===== src/rtl/game_pkg.sv =====
// Shared definitions for the game top level: requester indices, servo limits
// and the servo arbiter state encoding.
package game_pkg;

    localparam int REQ_EV1 = 0;
    localparam int REQ_EV2 = 1;
    localparam int REQ_PUZ = 2;
    localparam int NUM_REQ = 3;

    localparam logic [7:0] SERVO_DEFAULT_ANGLE = 8'd90;
    localparam logic [7:0] SERVO_MAX_ANGLE     = 8'd180;

    typedef enum logic [1:0] {
        ARB_IDLE   = 2'd0,
        ARB_OWNED  = 2'd1,
        ARB_RETURN = 2'd2
    } arb_state_t;

    // One-hot of the lowest set bit; bit 0 is the highest-priority requester.
    function automatic logic [NUM_REQ-1:0] first_req(input logic [NUM_REQ-1:0] r);
        logic [NUM_REQ-1:0] pick;
        pick = '0;
        for (int i = NUM_REQ - 1; i >= 0; i--) begin
            if (r[i]) begin
                pick = '0;
                pick[i] = 1'b1;
            end
        end
        return pick;
    endfunction

    function automatic logic [7:0] clamp_angle(input logic [7:0] a, input logic [7:0] lim);
        return (a > lim) ? lim : a;
    endfunction

endpackage


===== src/rtl/slew_limiter.sv =====
// Moves angle_out one degree toward target on every step_tick from a
// free-running divider; the divider is never restarted by target changes.
module slew_limiter
    import game_pkg::*;
#(
    parameter int unsigned STEP_DIV      = 250_000,
    parameter logic [7:0]  DEFAULT_ANGLE = SERVO_DEFAULT_ANGLE
) (
    input  logic       clk,
    input  logic       rst,
    input  logic [7:0] target,
    output logic [7:0] angle_out,
    output logic       at_target,
    output logic       step_tick
);

    localparam int DIV_W = (STEP_DIV > 1) ? $clog2(STEP_DIV) : 1;
    localparam logic [DIV_W-1:0] DIV_LAST = DIV_W'(STEP_DIV - 1);

    logic [DIV_W-1:0] div_cnt;

    assign step_tick = (div_cnt == DIV_LAST);
    assign at_target = (angle_out == target);

    always_ff @(posedge clk) begin
        if (rst) begin
            div_cnt   <= '0;
            angle_out <= DEFAULT_ANGLE;
        end else begin
            div_cnt <= step_tick ? '0 : div_cnt + 1'b1;
            if (step_tick) begin
                if (angle_out < target) begin
                    angle_out <= angle_out + 8'd1;
                end else if (angle_out > target) begin
                    angle_out <= angle_out - 8'd1;
                end
            end
        end
    end

endmodule


===== src/rtl/servo_arbiter.sv =====
// Fixed-priority owner arbitration for the single servo with a minimum hold
// time and a slew-limited return to the park angle when nobody owns it.
module servo_arbiter
    import game_pkg::*;
#(
    parameter int unsigned HOLD_CYCLES   = 5_000_000,
    parameter int unsigned STEP_DIV      = 250_000,
    parameter logic [7:0]  DEFAULT_ANGLE = SERVO_DEFAULT_ANGLE,
    parameter logic [7:0]  MAX_ANGLE     = SERVO_MAX_ANGLE
) (
    input  logic             clk,
    input  logic             rst,
    input  logic [2:0]       req,
    input  logic [7:0]       angle0,
    input  logic [7:0]       angle1,
    input  logic [7:0]       angle2,
    output logic [2:0]       grant,
    output logic [7:0]       angle_out,
    output logic             at_target,
    output logic             busy,
    output arb_state_t       state
);

    localparam int HOLD_W = (HOLD_CYCLES > 1) ? $clog2(HOLD_CYCLES) : 1;
    localparam logic [HOLD_W-1:0] HOLD_LOAD = HOLD_W'(HOLD_CYCLES - 1);

    arb_state_t        next_state;
    logic [2:0]        next_grant;
    logic [HOLD_W-1:0] hold_cnt;
    logic [HOLD_W-1:0] next_hold;
    logic [7:0]        target;
    logic [7:0]        next_target;
    logic [2:0]        pick;
    logic              preempt;
    logic              owner_req;
    logic              step_tick;

    assign pick = first_req(req);
    // With a one-hot owner, grant-1 masks exactly the higher-priority bits.
    assign preempt   = |(req & (grant - 3'd1));
    assign owner_req = |(req & grant);

    always_comb begin
        next_state = state;
        next_grant = grant;
        next_hold  = (hold_cnt != '0) ? hold_cnt - 1'b1 : '0;
        case (state)
            ARB_IDLE, ARB_RETURN: begin
                if (|req) begin
                    next_state = ARB_OWNED;
                    next_grant = pick;
                    next_hold  = HOLD_LOAD;
                end else if (state == ARB_RETURN && angle_out == DEFAULT_ANGLE) begin
                    next_state = ARB_IDLE;
                end
            end
            ARB_OWNED: begin
                if (preempt) begin
                    next_grant = pick;
                    next_hold  = HOLD_LOAD;
                end else if (!owner_req && hold_cnt == '0) begin
                    if (|req) begin
                        next_grant = pick;
                        next_hold  = HOLD_LOAD;
                    end else begin
                        next_grant = 3'b000;
                        next_state = ARB_RETURN;
                    end
                end
            end
            default: begin
                next_state = ARB_IDLE;
                next_grant = 3'b000;
                next_hold  = '0;
            end
        endcase
    end

    // Target follows the owner's live angle every cycle it stays granted.
    always_comb begin
        next_target = DEFAULT_ANGLE;
        case (next_grant)
            3'b001:  next_target = clamp_angle(angle0, MAX_ANGLE);
            3'b010:  next_target = clamp_angle(angle1, MAX_ANGLE);
            3'b100:  next_target = clamp_angle(angle2, MAX_ANGLE);
            default: next_target = DEFAULT_ANGLE;
        endcase
    end

    always_ff @(posedge clk) begin
        if (rst) begin
            state    <= ARB_IDLE;
            grant    <= 3'b000;
            hold_cnt <= '0;
            busy     <= 1'b0;
            target   <= DEFAULT_ANGLE;
        end else begin
            state    <= next_state;
            grant    <= next_grant;
            hold_cnt <= next_hold;
            busy     <= (next_state != ARB_IDLE);
            target   <= next_target;
        end
    end

    slew_limiter #(
        .STEP_DIV      (STEP_DIV),
        .DEFAULT_ANGLE (DEFAULT_ANGLE)
    ) u_slew (
        .clk       (clk),
        .rst       (rst),
        .target    (target),
        .angle_out (angle_out),
        .at_target (at_target),
        .step_tick (step_tick)
    );

endmodule


===== config.mk =====
export PLATFORM = ihp-sg13g2
export DESIGN_NAME = servo_arbiter
export DESIGN_NICKNAME = d
export VERILOG_FILES = /design/src/rtl/game_pkg.sv /design/src/rtl/slew_limiter.sv /design/src/rtl/servo_arbiter.sv
export SDC_FILE = /design/constraint.sdc
export NUM_CORES = 1
export LEC_CHECK = 0
export BUFFER_PORTS_ARGS = -buffer_cell sg13g2_buf_2
export CAP_MARGIN = 20
export CELL_PAD_IN_SITES_DETAIL_PLACEMENT = 1
export CELL_PAD_IN_SITES_GLOBAL_PLACEMENT = 1
export CORE_ASPECT_RATIO = 0.9
export CORE_MARGIN = 25
export CORE_UTILIZATION = 35
export CTS_CLUSTER_DIAMETER = 60
export DETAILED_ROUTE_END_ITERATION = 7
export PLACE_DENSITY_LB_ADDON = 0.2
export SLEW_MARGIN = 20
export SYNTH_ARGS = -nofsm -noshare
export SYNTH_HDL_FRONTEND = slang
export SYNTH_SLANG_ARGS = --single-unit

===== constraint.sdc =====
create_clock -name clk -period 3.5 [get_ports clk]
set_input_delay 0.175 -clock clk [delete_from_list [all_inputs] [get_ports clk]]
set_output_delay 0.175 -clock clk [all_outputs]
set_load 0.05 [all_outputs]

==> results.md, run 1 <==
- Arr. time, crit path: 1.99 ns
- F_max: 547.8 MHz
- Dominant cells by area after synthesis: dfrbpq_1 (42%), nor2_1 (4.7%), o21ai_1 (4.1%), a21oi_1 (4.0%), xnor2_1 (4.0%)
- Die ar.: 0.03790 sq mm
- Final hold viol count: 0
- Synth cell types: 34
- Starting Density: 0.3648
- Syn_area_per_cell: approximately 15 sq um
- Initial antenna violation count: 0
- Nets: 615
- Root Driver: buf_8
- Slew Limit Fails: 0
- Sequential cell area: 0.003086 sq mm
- Max-cap viol count: 0
- LEAKAGE: 705.5 nW
- DRC viols: 0
- CTS hold repair buffers: 0
- CTS tree: done
- Setup TNS: 0 ns
- First-pass GRT wire length: 23.09 mm
- Reg2Reg Depth: 8
- HP Class: in -> reg
- Final setup vio count: 0
- RSZ-0062 raised after global routing: false
- Final Total Pwr: around 2.2 mW
- # IOs: 44
- DR vias: around 3400
- Post-synth top flop: dfrbpq_1
- N_taps: 0
- Worst setup EP type: register
- Initial DRC Count: 130
- TritonCTS Buffers: 17
- Vias in the first global route: between 3000 and 4000
- CP startpoint kind: register
- Post-route ant nets: 0
- Multi-input gate area: between 0.003 and 0.004 sq mm
- Metal3 routed WL: roughly 6.7 mm
- Fraction of layout instances using a drive strength above 1: 0.1231
- Relative slew slack: 0.7378
- Yosys reg bits: 63
- Post-route minimum period: 1.826 ns
- Synth area leader: dfrbpq_1
- Pre-antenna DRT Iters: 4
- H-Tree Depth: 4
- Cell count after synthesis: 481
- Outcome: finished, violations left
- Failing checks: fanout limit
- HPWL after DPL: approximately 12 mm
- Metal2 Wirelength: 7.605 mm
- Period utilization: 0.5216
- Core Footprint: about 0.02 sq mm
- Yosys warns: 1
- Worst EP required: 3.67 ns
- Via-to-Cell Ratio: 5.754
- Final WL: 14.50 mm
- Num rows: 35
- WL/cell: approximately 25 um
- Setup CP Type: reg -> reg
- Syn-to-layout area delta: 17.99%
- Yosys top cell area share: 0.4216
- # clock sinks: 63
- Antenna Cells: 0
- Metal4 WL post-DR: around 200 um
- Skew final: 0.008852 ns
- Gr usage total: 0.05226
- IO Port Bufs: 43
- Die H: approximately 190 um
- Post-synthesis sequential area ratio: 0.4216
- Synthesized area: 0.007321 sq mm
- Peak VDD IR: 0.002767 V
- Clock-pin slew on the worst setup and hold paths: about 0.030 ns
- Hold path depth: 2
- Largest net degree at the start of global routing: 17
- Least-Margin Pin Slew: roughly 0.66 ns
- Most frequent cells in the layout: dfrbpq_1 (63), tiehi (63), nor2_1 (47)
- CTS resizes: 0
- Clock buffer depth: 2
- Worst-Skew Late Latency: 0.30 ns
- Post-CTS setup buffers: 0
- Final weighted congestion in routability-driven placement: 0.5367
- Pwr dens: 252.5 mW/mm^2
- Max-fanout violation count: 1
- # fillers: 1408
- GRT Residual Overflow: 0
- Die X: 202.5 um
- Crit-path max FO: 8
==> routing by layer <==
layer / part of all wire / GRT usage
Metal2: 0.52 / 0.1255
Metal3: 0.46 / 0.08733
Metal4: 0.014 / 0
Metal5: 0.00055 / 0
==> critical path, stage by stage (launching register included) <==
cell      delay, ns
dfrbpq_1       0.26
a22oi_1        0.09
and4_1         0.13
a221oi_1       0.44
buf_1          0.25
and4_1         0.18
a21o_1         0.16
a22oi_1        0.10
a21oi_1        0.09
==> state kept, by name (all words and copies together) (netlist names) <==
name / cells
u_slew.angle_out: 8
busy: 1
hold_cnt: 23
state: 2
target: 8
grant: 3
u_slew.div_cnt: 18
==> Yosys cell counts (4+ instances only) <==
cell      count
buf_1        13
and4_1        6
and2_1       14
buf_4         8
xnor2_1      20
nor2_1       47
xor2_1       17
a21oi_1      32
inv_1        21
nor4_2        6
nand3_1      19
nand2b_1     24
a22oi_1       9
a21o_1        7
nand3b_1      8
buf_8         4
buf_2         9
or2_1        10
a221oi_1      5
nor4_1        7
nor3_1        6
dfrbpq_1     63
or3_1         7
mux2_1        9
nand2_1      36
nand4_1      14
nor2b_1      18
o21ai_1      33
==> metrics by stage <==
| step | cells | hold WS (ns) | setup WS (ns) | utilization | cell area [sq um] |
|---|---|---|---|---|---|
| 5_1_grt | 585 | 0.04517 | 1.474 | 0.4305 | 8638 |
| 3_5_place_dp | 567 | 0.3206 | 1.655 | 0.3929 | 7884 |
| 3_3_place_gp | 567 | 0.3079 | 1.705 | 0.3929 | 7884 |
| 2_1_floorplan | 543 | 0.2809 | 1.983 | - | 7771 |
| 6_report | 585 | 0.05630 | 1.674 | 0.4305 | 8638 |
| 4_1_cts | 585 | 0.03582 | 1.638 | 0.4305 | 8638 |
==> cell type report <==
cell class | instances | area share
Clock buffer | 17 | 0.08675
Clock inverter | 1 | 0.0006301
Inverter | 21 | 0.01323
Multi-Input combinational cell | 362 | 0.4314
Sequential cell | 63 | 0.3573
Tie cell | 63 | 0.05293
Timing Repair Buffer | 58 | 0.05776
==> cell families after synthesis <==
logic type                Yosys count  share of synthesized area
and+or+nand+nor                   229                     0.2954
DFF                                63                     0.4216
AOI/OAI and AO/OA                  87                     0.1179
other                               1                  0.0009914
xor gates and xnor gates           37                    0.07336
muxes                               9                    0.02231
buffers and inverters              55                    0.06840
==> power by group <==
group | internal, mW | switching, mW
logic | 0.0891 | 0.124
registers | 1.00 | 0.0193
clock network | 0.683 | 0.261
total | 1.78 | 0.405
==> final timing paths <==
| check | from | to | slack (ns) |
|---|---|---|---|
| worst max register to register | grant[1]$_SDFF_PP0_ | target[5]$_SDFF_PP0_ | 1.67 |
| worst min-delay path | rst | u_slew.div_cnt[3]$_SDFF_PP0_ | 0.06 |
| worst min register to register | hold_cnt[13]$_SDFF_PP0_ | hold_cnt[13]$_SDFF_PP0_ | 0.32 |
| worst max-delay path | grant[1]$_SDFF_PP0_ | target[5]$_SDFF_PP0_ | 1.67 |
(Power assumes the default switching activity.)
==> inputs of run 2 (changes only) <==
==> constraint.sdc (replaced) <==
create_clock -name clk -period 1.6 [get_ports clk]
set_input_delay 0.08 -clock clk [delete_from_list [all_inputs] [get_ports clk]]
set_output_delay 0.08 -clock clk [all_outputs]
set_load 0.05 [all_outputs]
==> run 2 against run 1 <==
Against the previous run:
- critical path type unchanged
- largest power group unchanged
- clock power increased by 120%
- critical endpoint is now target[1]$_SDFF_PP1_
- the flow still finishes with violations (fanout limit)
- utilization rose by 1.9 points
- fmax increased by 25%
==> results.md, run 2 (same netlist as run 1, synthesis figures left out) <==
- Setup CP Type: reg -> reg (unchanged)
- Metal4 WL post-DR: 102 um (was 201 um)
- Gr usage total: 0.05462 (was 0.05226)
- Max-fanout violation count: 1 (unchanged)
- Reg2Reg Depth: 9 (was 8)
- Period utilization: 0.9129 (was 0.5216)
- Post-route cell area: 0.009028 sq mm (was 0.008638 sq mm)
- Syn-to-layout area delta: 23.32% (was 17.99%)
- Metal3 routed WL: 6.934 mm (was 6.680 mm)
- Die H: 187.2 um (unchanged)
- Final setup vio count: 0 (unchanged)
- Metal2 Wirelength: 8.271 mm (was 7.605 mm)
- HP Class: in -> reg (unchanged)
- LEAKAGE: 679.8 nW (was 705.5 nW)
- Vias in the first global route: 3836 (was 3600)
- GRT Residual Overflow: 0 (unchanged)
- Register with the most flip-flops: hold_cnt (unchanged)
- Worst R2R Setup Slack: 0.14 ns (was 1.67 ns)
- Initial antenna violation count: 0 (unchanged)
- Skew final: 0.005292 ns (was 0.008852 ns)
- Pwr dens: 534.0 mW/mm^2 (was 252.5 mW/mm^2)
- Pre-antenna DRT Iters: 4 (unchanged)
- DRC viols: 0 (unchanged)
- N_taps: 0 (unchanged)
- Outcome: finished, violations left (unchanged)
- Cell Chain, Critical Path: nor4_2 -> and4_1 -> a221oi_1 -> buf_2 -> buf_1 -> o21ai_1 -> buf_1 -> nand2_1 -> nand4_1 (was a22oi_1 -> and4_1 -> a221oi_1 -> buf_1 -> and4_1 -> a21o_1 -> a22oi_1 -> a21oi_1)
- Antenna Cells: 0 (unchanged)
- Largest net degree at the start of global routing: 17 (unchanged)
- Worst-Skew Late Latency: 0.29 ns (was 0.30 ns)
- Most frequent cells in the layout: tiehi (63), dfrbpq_1 (61), buf_2 (48) (was dfrbpq_1 (63), tiehi (63), nor2_1 (47))
- HPWL after DPL: 11.94 mm (was 11.57 mm)
- Failing checks: fanout limit (unchanged)
- Clock buffer depth: 2 (unchanged)
- Post-route minimum period: 1.461 ns (was 1.826 ns)
- Fraction of layout instances using a drive strength above 1: 0.1378 (was 0.1231)
- Nets: 654 (was 615)
- Post-Place Cell Area: 0.008083 sq mm (was 0.007884 sq mm)
- Clock-pin slew on the worst setup and hold paths: 0.03 ns (about the same)
- CP startpoint kind: register (unchanged)
- Largest regs: hold_cnt x23, u_slew.div_cnt x18 (unchanged)
- F_max: 684.7 MHz (was 547.8 MHz)
- Worst path most repeated cell: buf_1
- Hold_sp: angle0[4] (was rst)
- Starting Density: 0.3648 (unchanged)
- First-pass GRT wire length: 24.48 mm (was 23.09 mm)
- Via-to-Cell Ratio: 5.611 (was 5.754)
- Worst Hold Endpoint: target[4]$_SDFF_PP1_ (was u_slew.div_cnt[3]$_SDFF_PP0_)
- Core Footprint: 0.02007 sq mm (unchanged)
- Die ar.: 0.03790 sq mm (unchanged)
- H-Tree Depth: 4 (unchanged)
- DR vias: 3501 (was 3366)
- Peak VDD IR: 0.005975 V (was 0.002767 V)
- Worst setup EP type: register (unchanged)
- Delay-heaviest family, CP: simple AND/OR/NAND/NOR gates (was compound AO/OA/AOI/OAI gates)
- Die X: 202.5 um (unchanged)
- Top sig layer: Metal4 (was Metal5)
- IO Port Bufs: 43 (unchanged)
- Relative slew slack: 0.8646 (was 0.7378)
- # IOs: 44 (unchanged)
- WL/cell: 24.53 um (was 24.78 um)
- Post-route ant nets: 0 (unchanged)
- Arr. time, crit path: 1.63 ns (was 1.99 ns)
- Final Total Pwr: 4.821 mW (was 2.181 mW)
- Worst EP required: 1.77 ns (was 3.67 ns)
- TritonCTS Buffers: 17 (unchanged)
- Worst path bufs/invs: 3 (was 1)
- Root Driver: buf_8 (unchanged)
- Commonest non-fill, non-tap cell in the layout: tiehi
- Final weighted congestion in routability-driven placement: 0.5348 (was 0.5367)
- Slowest stage delay, CP: 0.24 ns (was 0.44 ns)
- Num rows: 35 (unchanged)
- Initial DRC Count: 138 (was 130)
- Slowest CP cell: and4_1 (was a221oi_1)
- Max-cap viol count: 0 (unchanged)
- Final hold viol count: 0 (unchanged)
- Least-Margin Pin Slew: 0.3394 ns (was 0.6575 ns)
- FF-to-FF End: target[1]$_SDFF_PP1_ (was target[5]$_SDFF_PP0_)
- Final WL: 15.31 mm (was 14.50 mm)
- CTS tree: done (unchanged)
- Crit-path max FO: 7 (was 8)
- Max reg flops: 23 (unchanged)
- Slew Limit Fails: 0 (unchanged)
- # clock sinks: 63 (unchanged)
- Hold path depth: 3 (was 2)
- Worst r2r src: hold_cnt[1]$_SDFF_PP0_ (was grant[1]$_SDFF_PP0_)
-- run 2: area by class of cell --
class | count | area (sq um)
Fill cell | 1427 | 11040
Multi-Input combinational cell | 362 | 3752
Sequential cell | 63 | 3090
Timing Repair Buffer | 97 | 860.0
Clock buffer | 17 | 749.3
Tie cell | 63 | 457.2
Inverter | 21 | 114.3
Clock inverter | 1 | 5.443
-- run 2: worst max-delay path by stage --
stage	cells after the start	endpoint	from
2_1_floorplan	9	u_slew.angle_out[5]$_SDFFE_PP0P_	u_slew.angle_out[4]$_SDFFE_PP1P_
3_3_place_gp	7	target[0]$_SDFF_PP0_	grant[0]$_SDFF_PP0_
3_5_place_dp	7	target[0]$_SDFF_PP0_	grant[0]$_SDFF_PP0_
4_1_cts	8	target[3]$_SDFF_PP1_	hold_cnt[0]$_SDFF_PP0_
5_1_grt	8	target[6]$_SDFF_PP1_	hold_cnt[1]$_SDFF_PP0_
6_report	9	target[1]$_SDFF_PP1_	hold_cnt[1]$_SDFF_PP0_
-- run 2: layer usage --
| metal | vias up | track usage |
|---|---|---|
| Metal5 | - | 0 |
| Metal4 | 0 | 0 |
| Metal3 | 26 | 0.09189 |
| Metal2 | 1564 | 0.1304 |
| Metal1 | 1911 | - |
-- run 2: worst min-delay path, stage by stage --
cell and delay [ns]:
buf_2 0.06, o21ai_1 0.07, nand3_1 0.04
-- run 2: metrics by stage --
stage | worst slack, ns | util | TNS (ns) | hold slack (ns) | instances
after floorplan | 0.08336 | - | 0 | 0.1875 | 543
after global placement | 0.07687 | 0.4028 | 0 | 0.2768 | 592
after detailed placement | 0.003033 | 0.4028 | 0 | 0.2890 | 592
after CTS | 0.06522 | 0.4445 | 0 | 0.01553 | 616
after global routing | -0.002449 | 0.4499 | -0.003557 | 0.02692 | 624
final | 0.1394 | 0.4499 | 0 | 0.02657 | 624
-- run 2: repair_timing --
action	CTS	global route
setup endpoints to repair	8	13
pin swaps	1	12
hold endpoints to repair	4	0
setup buffers	2	8
gates resized for setup	0	9
hold buffers	4	0
-- run 2: where the power goes --
part	internal (mW)	switching, mW	total, mW
Combinational	0.231	0.292	0.523
Sequential	2.20	0.0414	2.24
Clock	1.49	0.567	2.06
Total	3.92	0.900	4.82
==> inputs of run 3 (changes only) <==
--- a/config.mk
+++ b/config.mk
@@ -11,7 +11,7 @@
 export CELL_PAD_IN_SITES_GLOBAL_PLACEMENT = 1
 export CORE_ASPECT_RATIO = 0.9
 export CORE_MARGIN = 25
-export CORE_UTILIZATION = 35
+export CORE_UTILIZATION = 43
 export CTS_CLUSTER_DIAMETER = 60
 export DETAILED_ROUTE_END_ITERATION = 7
 export PLACE_DENSITY_LB_ADDON = 0.2
==> run 3 against run 2 <==
Against the previous run:
- the flow still finishes with violations (fanout limit)
- via count increased by 2.6%
- global-route usage rose by 1.0 points
- non-clock buffer count is 4 higher
- die area fell by 14%
- clock-buffer cell count unchanged
- utilization up 7.8 points
- register-to-register slack got worse by 0.09 ns
- sequential power barely moved
- critical path type unchanged
- critical endpoint is now target[7]$_SDFF_PP0_
==> results.md, run 3 (same netlist as run 1, synthesis figures left out) <==
- Starting Density: 0.4424 (was 0.3648)
- Pre-antenna DRT Iters: 4 (unchanged)
- Slew Limit Fails: 0 (unchanged)
- Least-Margin Pin Slew: 0.2832 ns (was 0.3394 ns)
- HPWL after DPL: 11.84 mm (was 11.94 mm)
- Final hold viol count: 0 (unchanged)
- Setup CP Type: reg -> reg (unchanged)
- Max-cap viol count: 0 (unchanged)
- Most frequent cells in the layout: tiehi (63), dfrbpq_1 (61), buf_2 (49) (was tiehi (63), dfrbpq_1 (61), buf_2 (48))
- Initial DRC Count: 160 (was 138)
- # IOs: 44 (unchanged)
- N_taps: 0 (unchanged)
- CP startpoint kind: register (unchanged)
- Final WL: 15.45 mm (was 15.31 mm)
- Fraction of layout instances using a drive strength above 1: 0.1354 (was 0.1378)
- Worst path most repeated cell: nand4_1 (was buf_1)
- LEAKAGE: 464.1 nW (was 679.8 nW)
- Layout Utilization: 0.5277 (was 0.4499)
- Relative slew slack: 0.8870 (was 0.8646)
- First-pass GRT wire length: 24.99 mm (was 24.48 mm)
- CTS tree: done (unchanged)
- IO Port Bufs: 43 (unchanged)
- Root Driver: buf_4 (was buf_8)
- Via-to-Cell Ratio: 5.721 (was 5.611)
- # clock sinks: 63 (unchanged)
- Worst-Skew Late Latency: 0.33 ns (was 0.29 ns)
- Final setup vio count: 0 (unchanged)
- Pwr dens: 453.7 mW/mm^2 (was 534.0 mW/mm^2)
- Slowest CP cell: a221oi_1 (was and4_1)
- Outcome: finished, violations left (unchanged)
- Register with the most flip-flops: hold_cnt (unchanged)
- Initial antenna violation count: 0 (unchanged)
- Nets: 658 (was 654)
- Final Total Pwr: 3.962 mW (was 4.821 mW)
- Arr. time, crit path: 1.75 ns (was 1.63 ns)
- Vias in the first global route: 3941 (was 3836)
- Max-fanout violation count: 1 (unchanged)
- F_max: 645.8 MHz (was 684.7 MHz)
- Die X: 187.5 um (was 202.5 um)
- Cell Chain, Critical Path: nor2_1 -> xor2_1 -> a221oi_1 -> buf_2 -> buf_1 -> nand4_1 -> nand4_1 -> nand2_1 -> a21oi_1 (was nor4_2 -> and4_1 -> a221oi_1 -> buf_2 -> buf_1 -> o21ai_1 -> buf_1 -> nand2_1 -> nand4_1)
- Worst EP required: 1.80 ns (was 1.77 ns)
- Peak VDD IR: 0.008701 V (was 0.005975 V)
- Core Footprint: 0.01655 sq mm (was 0.02007 sq mm)
- RSZ-0062 raised after global routing: true
- Post-route cell area: 0.008733 sq mm (was 0.009028 sq mm)
- Max reg flops: 23 (unchanged)
- Die H: 173.8 um (was 187.2 um)
- Slowest stage delay, CP: 0.29 ns (was 0.24 ns)
- Clock buffer depth: 2 (unchanged)
- Clock-pin slew on the worst setup and hold paths: 0.04 ns (was 0.03 ns)
- Num rows: 32 (was 35)
- Post-route ant nets: 0 (unchanged)
- DR vias: 3593 (was 3501)
- WL/cell: 24.61 um (was 24.53 um)
- Die ar.: 0.03259 sq mm (was 0.03790 sq mm)
- Worst Setup Slack, final: 0.05147 ns (was 0.1394 ns)
- Commonest non-fill, non-tap cell in the layout: tiehi (unchanged)
- Failing checks: fanout limit (unchanged)
- Largest regs: hold_cnt x23, u_slew.div_cnt x18 (unchanged)
- HP Class: in -> reg (unchanged)
- Post-Place Cell Area: 0.008041 sq mm (was 0.008083 sq mm)
- Post-route minimum period: 1.549 ns (was 1.461 ns)
- DRC viols: 0 (unchanged)
- GRT Residual Overflow: 0 (unchanged)
- Crit-path max FO: 7 (unchanged)
- Largest net degree at the start of global routing: 17 (unchanged)
- Hold slack: 0.02303 ns (was 0.02657 ns)
- Gr usage total: 0.06508 (was 0.05462)
- Final weighted congestion in routability-driven placement: 0.4726 (was 0.5348)
- Skew final: 0.007681 ns (was 0.005292 ns)
- # fillers: 1172 (was 1427)
- H-Tree Depth: 4 (unchanged)
- TritonCTS Buffers: 17 (unchanged)
- Syn-to-layout area delta: 19.28% (was 23.32%)
- Worst setup EP type: register (unchanged)
- Antenna Cells: 0 (unchanged)
- Period utilization: 0.9678 (was 0.9129)
- Post-place setup slack: 0.07126 ns (was 0.003033 ns)
[run 3: changes by cell type in the layout (fill, tap and decap cells not counted), sizes merged]
cell and delta:
buf -3, dlygate4sd3 +7
[run 3: report_power, final]
part / internal, mW / switching [mW]
combinational: 0.227 / 0.293
clock: 0.753 / 0.452
sequential: 2.19 / 0.0430
total: 3.17 / 0.788
[run 3: repair_timing]
item                       CTS  global route
hold buffers                11             0
setup buffers                0            12
hold endpoints to repair     9             0
gates resized for setup      0             7
setup endpoints to repair    0             9
[run 3: cell type report]
type,count,area [sq um],area share
sequential,63,3090,0.3538
clock buffer,17,391.9,0.04488
timing repair buffer,101,929.0,0.1064
tie,63,457.2,0.05236
inverter,21,114.3,0.01309
multi-input combinational,362,3745,0.4288
clock inverter,1,5.443,0.0006233
[run 3: worst paths after layout]
| kind | startpoint | endpoint | slack [ns] | cells past startpoint |
|---|---|---|---|---|
| worst max-delay path | grant[0]$_SDFF_PP0_ | target[7]$_SDFF_PP0_ | 0.05 | 9 |
| worst min-delay path | angle2[6] | target[6]$_SDFF_PP1_ | 0.02 | 3 |
| worst max register to register | grant[0]$_SDFF_PP0_ | target[7]$_SDFF_PP0_ | 0.05 | 9 |
| worst min register to register | hold_cnt[13]$_SDFF_PP0_ | hold_cnt[13]$_SDFF_PP0_ | 0.32 | 2 |
[run 3: stage by stage]
stage,TNS [ns],std cells
global route,-0.1874,628
CTS,0,616
detailed placement,0,587
finish,0,628
global placement,0,587
floorplan,0,543
[run 3: worst max-delay path: cells and delay by family (launching register included)]
| kind | cells | cell delay [ns] |
|---|---|---|
| flops | 1 | 0.26 |
| xor+xnor | 1 | 0.11 |
| compound gates | 2 | 0.36 |
| simple gates | 4 | 0.38 |
| buf+inv | 2 | 0.31 |
[run 3: routing by layer]
layer,track usage,wire (um),vias up
Metal5,0,0,-
Metal4,0.001884,485,0
Metal3,0.1019,6671,62
Metal2,0.1635,8297,1617
Metal1,-,-,1914
